===== src/rtl/alu_share_arbiter.sv =====
// rtl/alu_share_arbiter.sv - two-requester arbiter in front of one shared combinational ALU
// One operation in flight: accept in IDLE, sample the ALU in EXEC, hold the response in RESP.
module alu_share_arbiter #(
  parameter int DATA_WIDTH = 32,
  parameter int CTRL_WIDTH = 3
) (
  input  logic                  clk,
  input  logic                  reset,
  input  logic                  req0_valid,
  output logic                  req0_ready,
  input  logic [DATA_WIDTH-1:0] req0_a,
  input  logic [DATA_WIDTH-1:0] req0_b,
  input  logic [CTRL_WIDTH-1:0] req0_op,
  input  logic                  req1_valid,
  output logic                  req1_ready,
  input  logic [DATA_WIDTH-1:0] req1_a,
  input  logic [DATA_WIDTH-1:0] req1_b,
  input  logic [CTRL_WIDTH-1:0] req1_op,
  output logic [DATA_WIDTH-1:0] alu_a,
  output logic [DATA_WIDTH-1:0] alu_b,
  output logic [CTRL_WIDTH-1:0] alu_ctrl,
  input  logic [DATA_WIDTH-1:0] alu_z,
  input  logic                  alu_overflow,
  output logic                  rsp_valid,
  output logic                  rsp_id,
  output logic [DATA_WIDTH-1:0] rsp_z,
  output logic                  rsp_overflow,
  input  logic                  rsp_ready,
  output logic [15:0]           op_count
);

  typedef enum logic [1:0] {IDLE, EXEC, RESP} state_t;

  state_t                r_state;
  logic                  r_last_grant;
  logic [DATA_WIDTH-1:0] r_a;
  logic [DATA_WIDTH-1:0] r_b;
  logic [CTRL_WIDTH-1:0] r_op;
  logic                  r_id;
  logic [DATA_WIDTH-1:0] r_z;
  logic                  r_ovf;
  logic                  r_rsp_valid;
  logic [15:0]           r_op_count;

  logic w_idle;
  logic w_grant0;
  logic w_grant1;

  // On contention the requester that was not served last wins.
  assign w_idle   = (r_state == IDLE) && !reset;
  assign w_grant0 = w_idle && req0_valid && (!req1_valid || r_last_grant);
  assign w_grant1 = w_idle && req1_valid && (!req0_valid || !r_last_grant);

  assign req0_ready   = w_grant0;
  assign req1_ready   = w_grant1;
  assign alu_a        = r_a;
  assign alu_b        = r_b;
  assign alu_ctrl     = r_op;
  assign rsp_valid    = r_rsp_valid;
  assign rsp_id       = r_id;
  assign rsp_z        = r_z;
  assign rsp_overflow = r_ovf;
  assign op_count     = r_op_count;

  always_ff @(posedge clk) begin
    if (reset) begin
      r_state      <= IDLE;
      r_last_grant <= 1'b1;
      r_a          <= '0;
      r_b          <= '0;
      r_op         <= '0;
      r_id         <= 1'b0;
      r_z          <= '0;
      r_ovf        <= 1'b0;
      r_rsp_valid  <= 1'b0;
      r_op_count   <= 16'd0;
    end else begin
      case (r_state)
        IDLE: begin
          if (w_grant0) begin
            r_a          <= req0_a;
            r_b          <= req0_b;
            r_op         <= req0_op;
            r_id         <= 1'b0;
            r_last_grant <= 1'b0;
            r_state      <= EXEC;
          end else if (w_grant1) begin
            r_a          <= req1_a;
            r_b          <= req1_b;
            r_op         <= req1_op;
            r_id         <= 1'b1;
            r_last_grant <= 1'b1;
            r_state      <= EXEC;
          end
        end
        EXEC: begin
          r_z         <= alu_z;
          r_ovf       <= alu_overflow;
          r_rsp_valid <= 1'b1;
          r_state     <= RESP;
        end
        RESP: begin
          // Returning to IDLE here means the handshake cycle itself never accepts.
          if (rsp_ready) begin
            r_rsp_valid <= 1'b0;
            r_op_count  <= r_op_count + 16'd1;
            r_state     <= IDLE;
          end
        end
        default: r_state <= IDLE;
      endcase
    end
  end

endmodule


===== config.mk =====
export PLATFORM = ihp-sg13g2
export DESIGN_NAME = alu_share_arbiter
export DESIGN_NICKNAME = d
export VERILOG_FILES = /design/src/rtl/alu_share_arbiter.sv
export SDC_FILE = /design/constraint.sdc
export NUM_CORES = 1
export LEC_CHECK = 0
export ABC_CLOCK_PERIOD_IN_PS = 1400
export BUFFER_PORTS_ARGS = -buffer_cell sg13g2_buf_2
export CORE_UTILIZATION = 50
export DETAILED_ROUTE_END_ITERATION = 6
export PLACE_DENSITY_LB_ADDON = 0.3
export SLEW_MARGIN = 10
export SYNTH_ARGS = -nofsm -noshare
export SYNTH_HDL_FRONTEND = slang
export SYNTH_SLANG_ARGS = --single-unit

===== constraint.sdc =====
create_clock -name clk -period 1.4 [get_ports clk]
set_input_delay 0.28 -clock clk [delete_from_list [all_inputs] [get_ports clk]]
set_output_delay 0.28 -clock clk [all_outputs]
set_load 0.05 [all_outputs]

==> results of run 1 <==
==> sequential cells by signal, indices dropped and copies added, names as in the netlist <==
name,cells
alu_a,32
alu_b,32
rsp_z,32
op_count,16
alu_ctrl,3
r_state,2
r_last_grant,1
rsp_id,1
rsp_overflow,1
rsp_valid,1
==> logic make-up (layout without fill, tap and decap cells) <==
group / after synthesis / in the layout / share of synthesized area
AO/OA/AOI/OAI: 247 / 247 / 0.2001
XOR/XNOR: 8 / 8 / 0.01037
buffers and inverters: 149 / 537 / 0.09849
flip-flops: 121 / 121 / 0.5292
multiplexers: 3 / 3 / 0.004860
other: 1 / 121 / 0.0006480
AND/OR/NAND/NOR: 191 / 191 / 0.1563
==> per-stage QoR <==
step / hold WS [ns] / total power [mW]
after global routing: 0.06748 / 11.99
after detailed placement: 0.2919 / 6.884
after CTS: 0.07070 / 11.63
after global placement: 0.2847 / 6.851
after floorplan: 0.3192 / 6.248
final: 0.08858 / 11.61
==> per-layer routing <==
layer   up-vias  routed length [um]  share of wire
Metal1     3459                   -              -
Metal4        0                 720          0.024
Metal2     2990               15960           0.52
Metal3      112               13760           0.45
Metal5        -                   0              0
==> placed cells by master, fill, tap and decap left out <==
cell type | Yosys | final
nor4_2 | 1 | 1
mux2_1 | 3 | 3
nand2b_1 | 3 | 3
buf_8 | 2 | 40
nor4_1 | 68 | 68
nand4_1 | 2 | 2
and4_1 | 1 | 1
or2_1 | 1 | 1
nor3_1 | 6 | 5
inv_1 | 77 | 82
inv_2 | 0 | 2
nand3_1 | 4 | 4
dfrbpq_1 | 121 | 119
and2_1 | 2 | 2
or4_1 | 2 | 2
buf_4 | 11 | 8
dfrbpq_2 | 0 | 2
nor3_2 | 0 | 1
nor2_1 | 16 | 16
buf_2 | 27 | 309
xnor2_1 | 8 | 8
tiehi | 1 | 121
or3_1 | 4 | 4
a21oi_1 | 173 | 173
nand3b_1 | 3 | 3
nor2b_1 | 4 | 4
o21ai_1 | 74 | 74
buf_16 | 0 | 16
buf_1 | 32 | 80
nand2_1 | 74 | 74
==> power breakdown <==
group	internal, mW	switching [mW]
combinational	0.554	1.13
sequential	5.09	0.112
clock	3.39	1.34
total	9.03	2.57
==> area by class of cell <==
type	instances	share of cell area
Timing Repair Buffer	404	0.2207
Multi-Input combinational cell	449	0.2510
Inverter	77	0.02545
Tie cell	121	0.05287
Clock buffer	49	0.09056
Sequential cell	121	0.3571
Clock inverter	7	0.002294
==> worst max path at each step <==
stage                      end       start
finish              req1_ready  r_state[1]
global route        req1_ready  r_state[0]
CTS                 req0_ready  r_state[0]
detailed placement   alu_a[15]       reset
global placement     alu_a[16]       reset
floorplan           req1_ready       reset
==> critical path: cells and delay by family, from the launching register on <==
family | cells | cell delay [ns]
flops | 1 | 0.21
simple gates | 2 | 0.23
buf+inv | 3 | 0.26
==> repair_timing <==
action                                  4_1_cts  5_1_grt
endpoints found under the setup margin        2        2
setup buffers                                 0        2
gates resized for setup                       6        3
pin swaps                                     1        1
endpoints found under the hold margin         0        0
==> flow_summary.json, run 1 <==
{
  "hp-start": "alu_z[21]",
  "required_ns": 1.12,
  "yosysMostFrequentCell": "a21oi_1",
  "worst-endpoint-arrival_ns": 1.06,
  "hold_violations": 0,
  "dp_cells": 1170,
  "maxCapViolations": 0,
  "rr_endpoint": "alu_a[16]",
  "fin_nets": 1395,
  "ios": 292,
  "fill_cells": 972,
  "design_area_mm2": 0.01661,
  "clock_latency_ns": 0.36,
  "cts_root_buf": "buf_8",
  "numCtsBuffers": 49,
  "grt_setup_unrepaired": "no",
  "path_clk_slew_ns": 0.02,
  "rrSetupSlack_ns": 0.17,
  "critPathKind": "reg2out",
  "worstReg2RegStart": "r_state[1]",
  "grt_pass1_vias": 6815,
  "place_area_mm2": 0.01501,
  "antenna_found_initial": 0,
  "synth_area_leaders": "dfrbpq_1 (53%), a21oi_1 (14%), nor4_1 (6.6%), o21ai_1 (6.0%), nand2_1 (4.8%)",
  "synthFlopType": "dfrbpq_1",
  "ir_drop_v": 0.01876,
  "cts_tree": "built",
  "layout-drive-gt1-share": 0.3086,
  "gr-total-overflow": 0,
  "grt_max_degree": 17,
  "reg2regPathDepth": 6,
  "portBuffers": 291,
  "hpwl_um": 24580,
  "drc": 0,
  "pre_cts_ws_ns": 0.06381,
  "clock_sinks": 121,
  "fmax_mhz": 745.3,
  "taps": 0,
  "ys_seq_elements": 121,
  "relSlewSlack": 0.8156,
  "cts-root-to-sink-buffers": 3,
  "hp-class": "in2reg",
  "whs_path_depth": 3,
  "grt_pass1_wl_um": 45680,
  "drv_fanout": 1,
  "vias_per_cell": 5.343,
  "die_h_um": 184.7,
  "setup_tns_ns": 0,
  "ys_seq_area_frac": 0.5292,
  "timing.final.crit_share": 0.9584,
  "netlist_top_cells_count": "a21oi_1 (173), dfrbpq_1 (121), inv_1 (77)",
  "metal4_usage": 0.0003952,
  "gp_congestion": 0.5899,
  "p_per_area_mw_per_mm2": 699.0,
  "areaGrowthSynthToFinish_pct": 48.29,
  "crit_chain": "nor3_2 -> nand3b_1 -> buf_2 -> inv_2 -> buf_8",
  "failed_checks": "max-fanout violations",
  "grt-busiest-layer": "Metal2",
  "max_stage_delay_ns": 0.21,
  "final.setup_skew_ns": 0.007787,
  "use_metal3": 0.1890,
  "routed_wirelength_um": 30440,
  "p_leak_nw": 464.9,
  "layout.area.seq_mm2": 0.005931,
  "whs_endpoint": "rsp_z[21]",
  "synth_top_area_share": 0.5292,
  "syn-cell-area_mm2": 0.01120,
  "cp-start-kind": "flip-flop",
  "drt_iter0_drc": 410,
  "end_kind": "output pin",
  "fin_util": 0.7547,
  "tightest_slew_ns": 0.4623,
  "worst_slack_ns": 0.05827,
  "htree_levels": 5,
  "fin_cells": 1228,
  "synth_cell_types": 26,
  "synthCells": 720,
  "final-setup-viol-count": 0,
  "die_area_mm2": 0.03410,
  "yosys_warnings": 1,
  "core_area_mm2": 0.02201,
  "start_util": 0.5089,
  "wire_per_inst_um": 24.79,
  "critPathMaxFanout": 6,
  "multiInputGateArea_mm2": 0.004169,
  "row_count": 39,
  "drv_slew": 0,
  "firstDrtPassIters": 6,
  "antenna_left": 0,
  "avgSynthCellArea_um2": 15.56,
  "grt_use_total": 0.1167,
  "crit_path_top_delay_cell": "dfrbpq_2",
  "ctsHoldBuffers": 0,
  "dieWidth_um": 184.7,
  "use_metal2": 0.2875,
  "diodes": 0,
  "min_period_ns": 1.342,
  "vias": 6561,
  "outcome": "finished, violations left",
  "synth_top_area_cell": "dfrbpq_1"
}
No activity file was read; power rests on OpenSTA's default activity.
==> inputs of run 2 (changes only) <==
ABC_AREA = 1   (was not set)
CORE_UTILIZATION = 48   (was 50)
==> run 2 against run 1 <==
The run ends with max-fanout violations, negative setup slack unresolved. Sequential power about the same. Critical path type is now reg2reg. Via count decreased by 9.3%. Cell area is 3.0% lower. Critical path depth grew 6. Non-clock buffer count down 13. Global-route usage is 0.47 points lower. Sequential cell count is the same. Largest cell class unchanged. Utilization rose by 1.2 points. Sequential share of layout area increased by 1.1 points. Register-to-register slack got worse by 0.21 ns. Fmax is 7.0% lower. Clock skew decreased by 0.0017 ns.
==> flow_summary.json, run 2 <==
{
  "ir_drop_v": 0.01036,
  "failed_checks": "max-fanout violations, negative setup slack",
  "worst_slack_ns": -0.04327,
  "portBuffers": 291,
  "critPathKind": "reg2reg",
  "end_kind": "flip-flop",
  "grt_setup_unrepaired": "yes",
  "yosys_warnings": 1,
  "diodes": 0,
  "routed_wirelength_um": 28090,
  "min_period_ns": 1.443,
  "cp-start-kind": "flip-flop",
  "syn-cell-area_mm2": 0.01033,
  "grt_pass1_vias": 6080,
  "required_ns": 1.65,
  "place_area_mm2": 0.01430,
  "critPathCapture": "op_count[15]",
  "hp-class": "in2reg",
  "drv_fanout": 1,
  "areaGrowthSynthToFinish_pct": 55.97,
  "relSlewSlack": 0.9306,
  "grt_use_total": 0.1120,
  "timing.final.crit_share": 1.031,
  "tightest_slew_ns": 0.1741,
  "vias": 5952,
  "yosysMostFrequentCell": "dfrbpq_1",
  "grt_pass1_wl_um": 42160,
  "reg2regPathDepth": 11,
  "firstDrtPassIters": 4,
  "die_area_mm2": 0.03302,
  "dieWidth_um": 181.7,
  "drc": 0,
  "clock_latency_ns": 0.37,
  "antenna_left": 0,
  "ys_seq_elements": 121,
  "synthFlopType": "dfrbpq_1",
  "path_clk_slew_ns": 0.02,
  "gp_congestion": 0.5825,
  "setup.worst_path.start": "r_state[1]",
  "hold_violations": 0,
  "vias_per_cell": 5.221,
  "final.setup_skew_ns": 0.006108,
  "layout_commonest_cell": "buf_2",
  "drv_slew": 0,
  "antenna_found_initial": 0,
  "final-setup-viol-count": 3,
  "cts_root_buf": "buf_8",
  "p_leak_nw": 441.5,
  "synth_comb_area_leader": "compound AO/OA/AOI/OAI gates",
  "maxCapViolations": 0,
  "synth_cell_types": 21,
  "synth_top_area_share": 0.5738,
  "synth_compound_area_frac": 0.2659,
  "hpwl_um": 22150,
  "wire_per_inst_um": 24.64,
  "cts-root-to-sink-buffers": 3,
  "design_area_mm2": 0.01611,
  "crit_chain": "nand3_1 -> nor2_2 -> nand4_1 -> buf_1 -> nor3_2 -> nand4_1 -> buf_2 -> nor3_2 -> nand2_2 -> nand2b_2 -> nor2b_2",
  "p_per_area_mw_per_mm2": 718.5,
  "cts_tree": "built",
  "power_mw": 11.58,
  "synthMuxAreaShare": 0,
  "rr_endpoint": "op_count[15]",
  "mostFrequentLayoutCells": "buf_2 (304), tiehi (121), dfrbpq_1 (116), a21oi_1 (105), o21ai_1 (104)",
  "clock_sinks": 121,
  "htree_levels": 5,
  "core_area_mm2": 0.02103,
  "ys_seq_area_frac": 0.5738,
  "synth_top_area_cell": "dfrbpq_1",
  "rrSetupSlack_ns": -0.04,
  "max_stage_delay_ns": 0.20,
  "fin_nets": 1307,
  "netlist_top_cells_count": "dfrbpq_1 (121), a21oi_1 (105), o21ai_1 (104)",
  "numCtsBuffers": 49,
  "synth_simple_gate_area_frac": 0.09747,
  "avgSynthCellArea_um2": 16.56,
  "worst-endpoint-arrival_ns": 1.69,
  "gr-total-overflow": 0,
  "grt_max_degree": 17,
  "row_count": 38,
  "layout-drive-gt1-share": 0.3465,
  "worstReg2RegStart": "r_state[1]",
  "taps": 0,
  "synth_xor_area_frac": 0,
  "crit_path_top_delay_cell": "dfrbpq_2",
  "outcome": "finished, violations left",
  "start_util": 0.4913,
  "fmax_mhz": 692.9,
  "drt_iter0_drc": 419,
  "ios": 292,
  "synthCells": 624,
  "critPathMaxFanout": 4,
  "synth_area_leaders": "dfrbpq_1 (57%), a21oi_1 (9.2%), o21ai_1 (9.1%), a21o_1 (8.2%), nand2_1 (5.3%)",
  "die_h_um": 181.7
}
==> run 2: layout make-up <==
type / instances / area, um^2
clock buffers: 49 / 1504
clock inverters: 7 / 38.10
fillers: 907 / 4915
inverters: 49 / 279.4
multi-input cells: 402 / 3787
flip-flops and latches: 121 / 5937
tie cells: 121 / 878.2
repair buffers: 391 / 3690
==> run 2: logic make-up (layout without fill, tap and decap cells) <==
logic type / count (synthesis) / after routing
AO/OA/AOI/OAI: 276 / 276
buffers and inverters: 100 / 496
flip-flops: 121 / 121
other: 1 / 121
AND/OR/NAND/NOR: 126 / 126
==> run 2: power breakdown <==
| part | internal, mW | total [mW] | switching (mW) |
|---|---|---|---|
| Combinational | 0.586 | 1.66 | 1.07 |
| Sequential | 5.09 | 5.20 | 0.107 |
| Clock | 3.39 | 4.72 | 1.32 |
| Total | 9.07 | 11.6 | 2.50 |
==> run 2: what timing repair did <==
action / CTS / global route
hold buffers: 0 / 0
setup buffers: 9 / 6
endpoints found under the setup margin: 5 / 9
pin swaps: 2 / 2
resized for setup: 11 / 21
==> run 2: routing by layer <==
metal	vias up	part of all wire	track usage	routed length [um]
Metal2	2678	0.55	0.2908	15530
Metal3	143	0.42	0.1681	11800
Metal1	3127	-	-	-
Metal4	4	0.027	0.003668	758
Metal5	-	0.00032	0	9
==> run 2: critical path: cells and delay by family (launching register included) <==
| family | cells | cell delay (ns) |
|---|---|---|
| flops | 1 | 0.20 |
| simple gates | 9 | 0.90 |
| buf+inv | 2 | 0.22 |
==> run 2: worst min path at each step <==
stage	startpoint	to	slack [ns]	cells after the start
finish	alu_z[16]	rsp_z[16]	0.08	3
global route	alu_z[26]	rsp_z[26]	0.06	3
CTS	alu_z[17]	rsp_z[17]	0.06	3
detailed placement	alu_b[14]	alu_b[14]	0.30	2
global placement	alu_b[14]	alu_b[14]	0.29	2
floorplan	r_last_grant	r_last_grant	0.31	2
==> run 2: metrics by stage <==
step | utilization | hold slack [ns] | std cells | setup slack, ns | setup TNS (ns)
finish | 0.7663 | 0.08271 | 1140 | -0.04327 | -0.05322
global route | 0.7663 | 0.05742 | 1140 | -0.1469 | -0.6583
CTS | 0.7589 | 0.06046 | 1136 | 0.001250 | 0
detailed placement | 0.6802 | 0.2969 | 1071 | -0.1360 | -0.8963
global placement | 0.6802 | 0.2911 | 1071 | -0.06320 | -0.1015
floorplan | - | 0.3147 | 744 | -0.06717 | -0.1251
